File: src/rtl/tl_arbiter_2to1.sv
// Two-master to one-slave TileLink-UL arbiter: round-robin on A with PutFull burst lock,
// D responses steered back to their master by the extended source MSB.
module tl_arbiter_2to1 #(
    parameter int ADDRESS_WIDTH = 32,
    parameter int SOURCE_WIDTH  = 4
) (
    input  logic                     clk,
    input  logic                     reset,

    input  logic                     m0_a_valid,
    output logic                     m0_a_ready,
    input  logic [2:0]               m0_a_opcode,
    input  logic [2:0]               m0_a_param,
    input  logic [SOURCE_WIDTH-1:0]  m0_a_source,
    input  logic [ADDRESS_WIDTH-1:0] m0_a_address,
    input  logic [2:0]               m0_a_size,
    input  logic [7:0]               m0_a_mask,
    input  logic [63:0]              m0_a_data,
    input  logic                     m0_a_corrupt,
    output logic                     m0_d_valid,
    input  logic                     m0_d_ready,
    output logic [2:0]               m0_d_opcode,
    output logic [2:0]               m0_d_param,
    output logic [2:0]               m0_d_size,
    output logic [SOURCE_WIDTH-1:0]  m0_d_source,
    output logic                     m0_d_denied,
    output logic                     m0_d_corrupt,
    output logic [63:0]              m0_d_data,

    input  logic                     m1_a_valid,
    output logic                     m1_a_ready,
    input  logic [2:0]               m1_a_opcode,
    input  logic [2:0]               m1_a_param,
    input  logic [SOURCE_WIDTH-1:0]  m1_a_source,
    input  logic [ADDRESS_WIDTH-1:0] m1_a_address,
    input  logic [2:0]               m1_a_size,
    input  logic [7:0]               m1_a_mask,
    input  logic [63:0]              m1_a_data,
    input  logic                     m1_a_corrupt,
    output logic                     m1_d_valid,
    input  logic                     m1_d_ready,
    output logic [2:0]               m1_d_opcode,
    output logic [2:0]               m1_d_param,
    output logic [2:0]               m1_d_size,
    output logic [SOURCE_WIDTH-1:0]  m1_d_source,
    output logic                     m1_d_denied,
    output logic                     m1_d_corrupt,
    output logic [63:0]              m1_d_data,

    output logic                     s_a_valid,
    input  logic                     s_a_ready,
    output logic [2:0]               s_a_opcode,
    output logic [2:0]               s_a_param,
    output logic [2:0]               s_a_size,
    output logic [SOURCE_WIDTH:0]    s_a_source,
    output logic [ADDRESS_WIDTH-1:0] s_a_address,
    output logic [7:0]               s_a_mask,
    output logic [63:0]              s_a_data,
    output logic                     s_a_corrupt,

    input  logic                     s_d_valid,
    output logic                     s_d_ready,
    input  logic [2:0]               s_d_opcode,
    input  logic [2:0]               s_d_param,
    input  logic [2:0]               s_d_size,
    input  logic [SOURCE_WIDTH:0]    s_d_source,
    input  logic                     s_d_denied,
    input  logic                     s_d_corrupt,
    input  logic [63:0]              s_d_data
);

    typedef enum logic [1:0] {IDLE = 2'd0, HOLD = 2'd1, BURST = 2'd2} state_t;

    state_t     state, state_n;
    logic       grant, grant_n;
    logic       last, last_n;
    logic [2:0] beat, beat_n;
    logic       eff_grant;
    logic       accept;
    logic       is_put;
    logic       d_sel;

    // Only IDLE re-arbitrates; HOLD and BURST keep the latched master.
    always_comb begin
        eff_grant = grant;
        if (state == IDLE) begin
            if (m0_a_valid && !m1_a_valid)      eff_grant = 1'b0;
            else if (m1_a_valid && !m0_a_valid) eff_grant = 1'b1;
            else if (m0_a_valid && m1_a_valid)  eff_grant = ~last;
        end
    end

    always_comb begin
        s_a_valid   = eff_grant ? m1_a_valid   : m0_a_valid;
        s_a_opcode  = eff_grant ? m1_a_opcode  : m0_a_opcode;
        s_a_param   = eff_grant ? m1_a_param   : m0_a_param;
        s_a_size    = eff_grant ? m1_a_size    : m0_a_size;
        s_a_source  = {eff_grant, eff_grant ? m1_a_source : m0_a_source};
        s_a_address = eff_grant ? m1_a_address : m0_a_address;
        s_a_mask    = eff_grant ? m1_a_mask    : m0_a_mask;
        s_a_data    = eff_grant ? m1_a_data    : m0_a_data;
        s_a_corrupt = eff_grant ? m1_a_corrupt : m0_a_corrupt;
        m0_a_ready  = s_a_ready & ~eff_grant;
        m1_a_ready  = s_a_ready & eff_grant;
    end

    assign accept = s_a_valid & s_a_ready;
    assign is_put = (s_a_opcode == 3'd0);

    always_ff @(posedge clk or posedge reset) begin
        if (reset) begin
            state <= IDLE;
            grant <= 1'b0;
            last  <= 1'b1;
            beat  <= '0;
        end else begin
            state <= state_n;
            grant <= grant_n;
            last  <= last_n;
            beat  <= beat_n;
        end
    end

    always_comb begin
        state_n = state;
        grant_n = grant;
        last_n  = last;
        beat_n  = beat;
        case (state)
            IDLE: begin
                if (s_a_valid) begin
                    if (!s_a_ready) begin
                        state_n = HOLD;
                        grant_n = eff_grant;
                    end else if (is_put) begin
                        state_n = BURST;
                        beat_n  = 3'd1;
                        grant_n = eff_grant;
                    end else begin
                        last_n = eff_grant;
                    end
                end
            end
            HOLD: begin
                if (accept) begin
                    if (is_put) begin
                        state_n = BURST;
                        beat_n  = 3'd1;
                    end else begin
                        state_n = IDLE;
                        last_n  = grant;
                    end
                end
            end
            BURST: begin
                if (accept) begin
                    if (beat == 3'd7) begin
                        state_n = IDLE;
                        beat_n  = '0;
                        last_n  = grant;
                    end else begin
                        beat_n = beat + 3'd1;
                    end
                end
            end
            default: state_n = IDLE;
        endcase
    end

    // D payload is broadcast; only valid and the ready return are steered.
    assign d_sel        = s_d_source[SOURCE_WIDTH];
    assign m0_d_valid   = s_d_valid & ~d_sel;
    assign m1_d_valid   = s_d_valid & d_sel;
    assign s_d_ready    = d_sel ? m1_d_ready : m0_d_ready;

    assign m0_d_opcode  = s_d_opcode;
    assign m0_d_param   = s_d_param;
    assign m0_d_size    = s_d_size;
    assign m0_d_source  = s_d_source[SOURCE_WIDTH-1:0];
    assign m0_d_denied  = s_d_denied;
    assign m0_d_corrupt = s_d_corrupt;
    assign m0_d_data    = s_d_data;
    assign m1_d_opcode  = s_d_opcode;
    assign m1_d_param   = s_d_param;
    assign m1_d_size    = s_d_size;
    assign m1_d_source  = s_d_source[SOURCE_WIDTH-1:0];
    assign m1_d_denied  = s_d_denied;
    assign m1_d_corrupt = s_d_corrupt;
    assign m1_d_data    = s_d_data;

endmodule

File: config.mk
export PLATFORM = asap7
export DESIGN_NAME = tl_arbiter_2to1
export DESIGN_NICKNAME = d
export VERILOG_FILES = /design/src/rtl/tl_arbiter_2to1.sv
export SDC_FILE = /design/constraint.sdc
export NUM_CORES = 1
export LEC_CHECK = 0
export ABC_CLOCK_PERIOD_IN_PS = 450
export BUFFER_PORTS_ARGS = -buffer_cell BUFx2_ASAP7_75t_R
export CAP_MARGIN = 20
export CORE_AREA = 3 3 17.8 18
export CORNER = WC
export DETAILED_ROUTE_END_ITERATION = 12
export DIE_AREA = 0 0 20.8 21
export PLACE_DENSITY_LB_ADDON = 0.12
export SYNTH_ARGS = -nofsm -noshare
export SYNTH_HDL_FRONTEND = slang
export SYNTH_SLANG_ARGS = --single-unit
File: constraint.sdc
# times in ps, capacitances in fF
create_clock -name clk -period 450 [get_ports clk]
set_input_delay 67.5 -clock clk [delete_from_list [all_inputs] [get_ports clk]]
set_output_delay 67.5 -clock clk [all_outputs]
set_load 1 [all_outputs]
---- Yosys cells after proc, flatten, opt, wreduce, memory -nomap -nowiden ----
Index checks and enable logic that the tools add are counted.
cells by class
  order comparisons ....................... 0
  shift-type cells ........................ 0
  mux-type cells .......................... 39
  reduce and logical (&&, ||, !) cells .... 12
  equality and inequality tests ........... 12
  div/mod/pow operators ................... 0
  add/sub/neg operators ................... 1
  bitwise logic cells ..................... 8
  $mul .................................... 0
operator list
  cell                                                                   number
  64-bit two-way mux                                                     1
  32-bit two-way mux                                                     1
  3-bit two-way mux                                                      9
  1-bit two-way mux                                                      16
  2-bit two-way mux                                                      7
  2-bit != test, second input constant                                   7
  5-bit AND reduction                                                    2
  3-bit case mux with 3 select lines                                     1
  8-bit two-way mux                                                      1
  8-bit AND reduction                                                    1
  2-bit case mux with 3 select lines                                     1
  1-bit AND                                                              5
  4-bit two-way mux                                                      1
  3-bit by 1-bit adder with 3-bit output, second input constant          1
  3-bit equality test, second input constant                             1
  1-bit logical AND                                                      3
  3-bit zero test                                                        1
  3-bit != test, second input constant                                   1
  1-bit NOT                                                              3
  1-bit case mux with 3 select lines                                     1
  3-bit AND reduction                                                    1
  3-bit nonzero test                                                     1
  2-bit by 1-bit equality test with 1-bit output, second input constant  1
  2-bit equality test, second input constant                             1
  3 further kinds                                                        4
storage, ports and cells
  output and inout port bits .............. 283
  memory bits (read-only) ................. 0
  memories kept ........................... 0
  latch bits .............................. 0
  word-level logic and storage cells ...... 76
  register bits after elaboration ......... 7
  RAM bits ................................ 0

---- Depth between registers and ports, before layout ----
Gate-level depths: netlist (run 1).
  word-level depth ........................ 11
  mapped depth ............................ 8
  depth with buffers taken out ............ 6

---- Least setup slack after synthesis (run 1) ----
No wires, ideal clock.
  path type ............................... register to output
  from .................................... register state[1]
  to ...................................... output s_a_address[10]
  path slack .............................. -4.3 ps
  stages on the path, launching flop included .. 9
  arrival time ............................ 386.8 ps
  cell sequence ........................... DFFASRHQNx1 BUFx6f AND2x4 AO32x1 BUFx6f BUFx2 BUFx2 AND2x2 AO21x1
on the way
  cells in the longest elaborated chain, start to end .. 3
RTL lines
  what                    RTL line  RTL
  start, declared         74        state_t state, state_n;
  start signal, assigned  117       state <= state_n;
  2-bit zero test         86        if (state == IDLE) begin
  1-bit two-way mux       86
  32-bit two-way mux      99        s_a_address = eff_grant ? m1_a_address : m0_a_address;
  end, declared           56        output logic [ADDRESS_WIDTH-1:0] s_a_address,
No other way between the ends.

---- Final worst setup path (run 1) ----
  from .................................... register state[0]
  to ...................................... output s_a_data[13]
on the way
  cells in the longest elaborated chain, start to end .. 3
RTL lines
  what                RTL line  RTL
  2-bit zero test     86
  1-bit two-way mux   86
  64-bit two-way mux  101       s_a_data = eff_grant ? m1_a_data : m0_a_data;
  end, declared       58        output logic [63:0] s_a_data,
No other way between the ends.

==> results of run 1 <==
==> where the power goes <==
group	internal [mW]	total [mW]	switching, mW
clock network	0.0110	0.0164	0.00545
logic	0.361	0.626	0.265
registers	0.0237	0.0297	0.00593
total	0.395	0.672	0.276
==> registers in the layout, summed over array words and instances (netlist names) <==
signal  cells
beat        3
last        1
grant       1
state       2
==> kinds of logic after synthesis <==
group | Yosys count | share of synthesized area (%)
AOI/OAI and AO/OA | 136 | 28.71
other | 1 | 0.1013
buffers and inverters | 200 | 33.54
DFF | 7 | 6.147
and+or+nand+nor | 152 | 31.51
==> placed cells by master (no fill, tap or decap), drive strengths merged <==
master,n
AOI21,3
DFFASRHQN,7
AND4,1
OAI21,2
OA21,2
NOR2,5
AO221,1
AO32,1
OAI22,1
AO21,122
OR4,1
AND2,125
INV,11
BUF,406
NAND2,5
NAND3,3
OA211,3
AOI211,1
OR3,6
OR2,4
AND3,2
TIEHI,7
==> final timing paths <==
kind,startpoint,endpoint,slack (ps),depth (start not counted)
min in group clk,beat[2]$_DFFE_PP0P_,beat[2]$_DFFE_PP0P_,84,1
setup reg to reg,state[0]$_DFFE_PP0P_,beat[0]$_DFFE_PP0P_,-52,8
hold reg to reg,beat[2]$_DFFE_PP0P_,beat[2]$_DFFE_PP0P_,84,1
hold / removal,reset,beat[0]$_DFFE_PP0P_,20,2
max in group asynchronous,reset,last$_DFFE_PP1P_,371,2
setup / recovery,state[0]$_DFFE_PP0P_,s_a_data[13],-73,7
==> what timing repair did <==
item,4_1_cts,5_1_grt
hold buffers,0,0
setup buffers,2,1
pin swaps,3,1
endpoints found under the setup margin,123,127
resized for setup,27,46
cloned,0,4
==> worst max-delay path, stage by stage, from the launching register on <==
cell,delay (ps)
DFFASRHQNx1,109
AND2x4,41
AO32x2,63
BUFx12f,39
BUFx12f,33
AND2x2,33
AO21x1,33
BUFx2,33
==> routing by layer <==
metal,vias up,track usage (%),part of all wire [%]
M1,1885,-,-
M2,2329,11.99,27
M3,494,11.22,30
M4,324,9.940,24
M5,136,6.515,16
M6,2,2.433,2.9
M7,-,0,0
==> cell type report <==
type	instances	area (sq um)	area share, %
well taps	108	3.149	4.820
tie cells	7	0.3062	0.4686
clock buffers	4	0.3791	0.5802
flip-flops and latches	7	2.654	4.062
multi-input cells	288	26.08	39.92
inverters	11	0.6269	0.9596
repair buffers	402	32.13	49.19
==> through the flow <==
stage | hold WS (ps) | setup TNS [ps] | cells | total power, mW | setup WS, ps
2_1_floorplan | 63.02 | -388.7 | 502 | 0.3914 | -4.319
3_3_place_gp | 82.56 | -1022 | 816 | 0.5979 | -23.28
3_5_place_dp | 84.47 | -1117 | 816 | 0.5965 | -27.78
4_1_cts | 22.00 | -8154 | 822 | 0.6463 | -71.22
5_1_grt | 24.75 | -9672 | 827 | 0.7135 | -83.56
6_report | 20.19 | -8054 | 827 | 0.6721 | -72.79
==> Yosys cell counts, drive strengths merged, types with 2 or more instances <==
cell type	n	area, sq um
OR3	6	0.5249
AO21	122	10.67
OA21	2	0.2041
NAND2	5	0.4374
DFFASRHQN	7	2.654
AND2	125	10.99
AOI21	3	0.3499
AND3	2	0.1750
BUF	189	14.00
INV	11	0.4811
NOR2	5	0.4374
NAND3	3	0.4811
OAI21	2	0.2333
OA211	3	0.3499
OR2	4	0.3499
==> results_dict.tcl, run 1 <==
set metrics [dict create \
    status "finished, violations left" \
    failed_checks "negative setup slack" \
    drc 0 \
    worst_setup_path_end_kind "output pin" \
    groute.usage.overall_pct 8.039 \
    clock_sinks 7 \
    vias_per_cell 6.252 \
    grt_max_degree 34 \
    clock_tree_from_tritoncts "done" \
    i_o_pin_count 607 \
    grt_first_pass_wirelength_um 4001 \
    rsz0062_at_grt "true" \
    die-width_um 20.80 \
    finClkSkew_ps 2.181 \
    utilization_pct 30.40 \
    mappedNetlistArea_sq_um 43.17 \
    synthesized_area_per_cell_sq_um 0.08704 \
    syn_to_final_growth_pct 51.34 \
    ir_drop_uv 2224 \
    hold_path_class "in -> async" \
    antenna_cells_inserted 0 \
    final_design_area_no_fill_sq_um 65.33 \
    worst_max_slew_pin_slew_ps 99.52 \
    aggregate_global_routing_overflow 0 \
    detailedPlacementHpwl_um 2923 \
    ctsRootBufferMaster "BUFx4" \
    synth_ff_type "DFFASRHQNx1" \
    ctsLongestPathBuffers 2 \
    synth_async_sr_flop_share_pct 100.0 \
    timing.critical_path.from_type "register" \
    drv_slew 0 \
    fp.coreArea_sq_um 214.9 \
    chipHeight_um 21 \
    m2_length_um 860 \
    antenna_left 0 \
    fin_nets 1044 \
    period_minus_slack_ps 522.8 \
    fin_ws_ps -72.79 \
    critical_path.max_fanout 19 \
    yosys_warnings 1 \
    start_util_pct 20.09 \
    detailed_place.area_sq_um 61.98 \
    placementRows 54 \
    slew_headroom_pct 68.90 \
    m3_wirelength_um 962 \
    vias 5170 \
    seq_area_frac_synth_pct 6.147 \
    routed_wire_length_per_instance_um 3.878 \
    powerDensity_mw_per_mm2 10290 \
    post_route_cells_drive_above_1_share_pct 75.66 \
    timing.max_cap.violations 0 \
    crit_arrival_ps 455 \
    firstDrtPassIters 4 \
    criticalPathCategory "reg -> out" \
    required_ps 383 \
    finalSetupViolCount 127 \
    source_to_sink_clock_delay_at_the_later_pin_of_the_worst_skew_pair_ps 66 \
    postRouteWirelength_um 3207 \
    postSynthRegisterBits 7 \
    route.m4.wl_um 779 \
    syn_inst 496 \
    drt_iter0_markers 73 \
    total_leakage_power_nw 867.9 \
    buffer_ports.inserted 369 \
    final.period_utilization_pct 116.2 \
    synth.distinct_cells 24 \
    first_global_vias 4758 \
    dieArea_sq_um 436.8 \
    cts-htree-levels 1 \
    finalWeightedCongestion 0.5427 \
    clk_transition_reported_paths_ps 20 \
    maxClockFrequency_ghz 1.913 \
    hold_violations 0 \
    cts-buffers-inserted 3 \
    fillCellCount 1110 \
]
Note: power is estimated with default switching activity, not from simulation.
==> run 2, diff against run 1 <==
--- a/config.mk
+++ b/config.mk
@@ -13,6 +13,7 @@
 export DETAILED_ROUTE_END_ITERATION = 12
 export DIE_AREA = 0 0 20.8 21
 export PLACE_DENSITY_LB_ADDON = 0.12
+export SETUP_SLACK_MARGIN = 50.0
 export SYNTH_ARGS = -nofsm -noshare
 export SYNTH_HDL_FRONTEND = slang
 export SYNTH_SLANG_ARGS = --single-unit
==> run 2 against run 1 <==
- hold slack improved by 0.30 ps
- worst setup slack got worse by 5.7 ps
- clock skew increased by 0.051 ps
- via count increased by 2.3%
- the run still ends with negative setup slack unresolved
- critical path depth unchanged
- flip-flop and latch count unchanged
- global-route usage increased by 0.11 points
- clock power about the same
- sequential share of layout area decreased by 0.36 points
- non-clock buffer count increased by 18
- largest power group unchanged
- first-iteration DRC count decreased by 23%
- core utilization increased by 3.0 points
==> results_dict.tcl, run 2 (synthesized netlist as in run 1, its figures left out) <==
set metrics [dict create \
    crit_start "state[1]$_DFFE_PP0P_" \
    firstDrtPassIters 3 \
    detailedPlacementHpwl_um 2770 \
    timing.max_cap.violations 0 \
    vias 5288 \
    final_design_area_no_fill_sq_um 71.72 \
    reg2reg_to "beat[0]$_DFFE_PP0P_" \
    dieArea_sq_um 436.8 \
    fin_nets 1064 \
    criticalPathCategory "reg -> out" \
    finalPower_uw 795.8 \
    hold_violations 0 \
    crit_arrival_ps 461 \
    cts_hold_buffers_added 0 \
    finalSetupViolCount 126 \
    fin_ws_ps -78.47 \
    registers.top_by_ff_count "beat" \
    finClkSkew_ps 2.232 \
    flip_flop_count_of_the_largest_register_after_layout 3 \
    timing.critical_path.from_type "register" \
    hold_path_class "in -> async" \
    cts-htree-levels 1 \
    placementRows 54 \
    top_regs "beat: 3 flops, state: 2 flops" \
    worst_setup_path_end_kind "output pin" \
    final.period_utilization_pct 117.4 \
    finalWeightedCongestion 0.5446 \
    layout.cells.most_common "BUFx2" \
    reg2reg_from "state[1]$_DFFE_PP0P_" \
    required_ps 383 \
    die-width_um 20.80 \
    period_minus_slack_ps 528.5 \
    ctsLongestPathBuffers 2 \
    cts-buffers-inserted 3 \
    clk_transition_reported_paths_ps 20 \
    rsz0062_at_grt "true" \
    vias_per_cell 6.243 \
    chipHeight_um 21 \
    ir_drop_uv 2707 \
    drv_slew 0 \
    drt_iter0_markers 56 \
    first_global_vias 4933 \
    groute.usage.overall_pct 8.149 \
    routed_wire_length_per_instance_um 3.798 \
    detailed_place.area_sq_um 61.64 \
    grt_max_degree 18 \
    slew_headroom_pct 68.69 \
    fp.coreArea_sq_um 214.9 \
    ctsRootBufferMaster "BUFx4" \
    layout.cells.most_common_list "BUFx2, AO21x1, AND2x2" \
    i_o_pin_count 607 \
    antenna_cells_inserted 0 \
    worst_max_slew_pin_slew_ps 100.2 \
    drc 0 \
    buffer_ports.inserted 369 \
    aggregate_global_routing_overflow 0 \
    clock_tree_from_tritoncts "done" \
    utilization_pct 33.37 \
    status "finished, violations left" \
    maxClockFrequency_ghz 1.892 \
    source_to_sink_clock_delay_at_the_later_pin_of_the_worst_skew_pair_ps 66 \
    antenna_left 0 \
    powerDensity_mw_per_mm2 11100 \
    reg2reg_slack_ps -55 \
    postRouteWirelength_um 3217 \
    grt_first_pass_wirelength_um 4096 \
    failed_checks "negative setup slack" \
    syn_to_final_growth_pct 66.13 \
    timing.reg2reg.worst_path_depth 9 \
    total_leakage_power_nw 1028 \
    clock_sinks 7 \
    start_util_pct 20.09 \
    post_route_cells_drive_above_1_share_pct 76.32 \
    critical_path.max_fanout 9 \
]
[run 2: how the worst max path moves through the flow]
| stage | end | slack [ps] |
|---|---|---|
| floorplan | beat[0]$_DFFE_PP0P_ | 12 |
| finish | s_a_address[15] | -78 |
| global placement | s_a_size[0] | -21 |
| global route | s_a_data[19] | -93 |
| CTS | s_a_mask[0] | -82 |
| detailed placement | s_a_size[0] | -27 |
[run 2: cell type report]
cell class,instances,area [sq um]
inverters,11,0.7582
tie cells,7,0.3062
well taps,108,3.149
flip-flops and latches,7,2.654
repair buffers,420,36.70
multi-input cells,289,27.70
clock buffers,4,0.3791
fillers,1129,143.2
repair inverters,1,0.07290
[run 2: repair_timing]
action | in CTS | in global routing
cloned | 14 | 2
gates resized for setup | 142 | 54
setup buffers | 9 | 5
setup endpoints to repair | 128 | 128
pin swaps | 11 | 4
[run 2: power by group]
part / internal (mW) / total [mW] / switching, mW
Combinational: 0.456 / 0.750 / 0.292
Clock: 0.0110 / 0.0165 / 0.00547
Sequential: 0.0237 / 0.0298 / 0.00606
[run 2: worst max-delay path, cell delays in order (launching register included)]
cell	delay [ps]
DFFASRHQNx1	108
AND2x4	44
AO32x2	66
BUFx12f	43
BUFx12f	34
AND2x2	29
AO21x1	33
BUFx2	31
[run 2: routing by layer]
| layer | routed length [um] | share of wire [%] | GRT usage (%) | vias up |
|---|---|---|---|---|
| M1 | - | - | - | 1929 |
| M3 | 1011 | 31 | 11.73 | 490 |
| M7 | 1 | 0.031 | 0 | - |
| M4 | 824 | 26 | 11.02 | 310 |
| M2 | 823 | 26 | 11.56 | 2393 |
| M6 | 95 | 3.0 | 2.405 | 10 |
| M5 | 460 | 14 | 5.892 | 156 |
[run 2: through the flow]
step / hold WS [ps] / setup WS (ps) / cells / TNS (ps)
5_1_grt: 23.78 / -93.42 / 847 / -10673
4_1_cts: 21.95 / -82.45 / 840 / -9244
3_3_place_gp: 80.77 / -21.12 / 813 / -1636
2_1_floorplan: 63.02 / 11.79 / 502 / 0
3_5_place_dp: 82.50 / -26.56 / 813 / -2240
6_report: 20.49 / -78.47 / 847 / -8830
==> run 3, diff against run 2 <==
--- a/config.mk
+++ b/config.mk
@@ -10,8 +10,10 @@
 export CAP_MARGIN = 20
 export CORE_AREA = 3 3 17.8 18
 export CORNER = WC
+export CTS_CLUSTER_SIZE = 16
 export DETAILED_ROUTE_END_ITERATION = 12
 export DIE_AREA = 0 0 20.8 21
+export MAX_ROUTING_LAYER = M5
 export PLACE_DENSITY_LB_ADDON = 0.12
 export SETUP_SLACK_MARGIN = 50.0
 export SYNTH_ARGS = -nofsm -noshare
==> run 3 against run 2 <==
- core utilization fell by 3.0 points
- clock skew fell by 0.53 ps
- the flow still finishes with violations (negative setup slack)
- cell area fell by 8.9%
- non-clock buffer count fell by 19
- via count fell by 1.3%
- maximum frequency rose by 1.6%
- final cell count fell by 2.4%
- flip-flop and latch count did not move
- largest power group unchanged
- hold slack improved by 0.61 ps
==> results_dict.tcl, run 3 (synthesized netlist as in run 1, its figures left out) <==
set metrics [dict create \
    i_o_pin_count 607 \
    fp.coreArea_sq_um 214.9 \
    final_design_area_no_fill_sq_um 65.33 \
    syn_to_final_growth_pct 51.34 \
    total_leakage_power_nw 868.9 \
    critical_path.max_fanout 30 \
    antenna_left 0 \
    timing.reg2reg.worst_path_depth 11 \
    die-width_um 20.80 \
    utilization_pct 30.40 \
    registers.top_by_ff_count "beat" \
    pre_cts_ws_ps -28.87 \
    status "finished, violations left" \
    placedCellCount 813 \
    detailedPlacementHpwl_um 2770 \
    grt_max_degree 32 \
    placementRows 54 \
    cts-htree-levels 1 \
    swShare_pct 40.92 \
    powerDensity_mw_per_mm2 10200 \
    tns_ps -7888 \
    layout.cells.most_common "BUFx2" \
    antenna_cells_inserted 0 \
    post_route_cells_drive_above_1_share_pct 75.38 \
    grt_first_pass_wirelength_um 3929 \
    cts-buffers-inserted 3 \
    p_int_uw 392.9 \
    finalSetupViolCount 127 \
    final.period_utilization_pct 115.6 \
    drt_iter0_markers 117 \
    maxClockFrequency_ghz 1.923 \
    timing.max_cap.violations 0 \
    groute.layer.m2.usage_pct 13.57 \
    ctsLongestPathBuffers 2 \
    first_global_vias 4758 \
    cts_hold_buffers_added 0 \
    period_minus_slack_ps 520.1 \
    drv_slew 0 \
    dieArea_sq_um 436.8 \
    worst_setup_path_end_kind "output pin" \
    hold_path_class "in -> async" \
    clock_tree_from_tritoncts "done" \
    top_regs "beat: 3 flops, state: 2 flops" \
    aggregate_global_routing_overflow 0 \
    buffer_ports.inserted 369 \
    grt_most_used_layer "M2" \
    worst_max_slew_pin_slew_ps 102.2 \
    criticalPathCategory "reg -> out" \
    layout.cells.most_common_list "BUFx2, AO21x1, AND2x2" \
    finalWeightedCongestion 0.5951 \
    vias 5218 \
    vias_per_cell 6.310 \
    clk_transition_reported_paths_ps 20 \
    flip_flop_count_of_the_largest_register_after_layout 3 \
    postRouteWirelength_um 3076 \
    timing.critical_path.from_type "register" \
    clock_sinks 7 \
    fin_nets 1044 \
    ir_drop_uv 2309 \
    hold_violations 0 \
    crit_arrival_ps 453 \
    fillCellCount 1136 \
    failed_checks "negative setup slack" \
    source_to_sink_clock_delay_at_the_later_pin_of_the_worst_skew_pair_ps 66 \
    ctsRootBufferMaster "BUFx4" \
    required_ps 383 \
    firstDrtPassIters 4 \
    rsz0062_at_grt "true" \
    groute.usage.overall_pct 10.17 \
    groute.layer.m4.usage_pct 9.453 \
    start_util_pct 20.09 \
    combinational_power_share_pct 93.1 \
    fin_ws_ps -70.15 \
    chipHeight_um 21 \
    p_sw_uw 272.7 \
    power.share.clock_pct 2.5 \
    detailed_place.area_sq_um 61.64 \
    finClkSkew_ps 1.699 \
    post_layout_nonfiller_instances 827 \
    routed_wire_length_per_instance_um 3.719 \
    drc 0 \
    seq_power_share_pct 4.3 \
    slew_headroom_pct 68.06 \
    grt_use_m3_pct 11.54 \
]
## run 3: path summary, 6_finish.rpt
kind | from | to | slack (ps)
setup / recovery | state[0]$_DFFE_PP0P_ | s_a_data[52] | -70
hold / removal | reset | beat[2]$_DFFE_PP0P_ | 21
setup reg to reg | state[0]$_DFFE_PP0P_ | beat[2]$_DFFE_PP0P_ | -45
hold reg to reg | beat[2]$_DFFE_PP0P_ | beat[2]$_DFFE_PP0P_ | 81
max in group asynchronous | reset | last$_DFFE_PP1P_ | 371
min in group clk | beat[2]$_DFFE_PP0P_ | beat[2]$_DFFE_PP0P_ | 81
## run 3: area by class of cell
cell class                      count  area, sq um  area share, %
Multi-Input combinational cell    288        26.30          40.26
Timing Repair Buffer              401        31.92          48.85
Inverter                           11       0.5395         0.8257
Tie cell                            7       0.3062         0.4686
Timing Repair inverter              1      0.08748         0.1339
Tap cell                          108        3.149          4.820
Clock buffer                        4       0.3791         0.5802
Sequential cell                     7        2.654          4.062
## run 3: layer usage
metal,share of wire [%],routed length [um]
M6,0,0
M3,31,968
M7,0,0
M2,31,951
M4,24,729
M5,14,427
## run 3: critical path, stage by stage (launching register included)
cell	delay, ps
DFFASRHQNx1	92
BUFx3	37
NAND3x1	14
AO32x2	63
BUFx3	37
BUFx12f	33
AND2x2	35
AO21x1	35
BUFx2	34
## run 3: power by group through the flow
stage	Sequential (mW)	Clock, mW	Combinational, mW
2_1_floorplan	0.0291	0	0.382
3_3_place_gp	0.0298	0	0.557
3_5_place_dp	0.0301	0	0.557
4_1_cts	0.0290	0.0170	0.621
5_1_grt	0.0297	0.0179	0.659
6_report	0.0289	0.0168	0.621
## run 3: through the flow
step | hold slack [ps] | total power, mW
finish | 21.09 | 0.6665
global route | 24.76 | 0.7066
CTS | 24.48 | 0.6667
detailed placement | 82.36 | 0.5869
global placement | 81.06 | 0.5871
floorplan | 63.02 | 0.4115
## run 3: what timing repair did
| action | in CTS | in global routing |
|---|---|---|
| endpoints found under the setup margin | 128 | 129 |
| pin swaps | 2 | 2 |
| setup buffers | 6 | 0 |
| gates cloned | 4 | 0 |
| resized for setup | 48 | 30 |
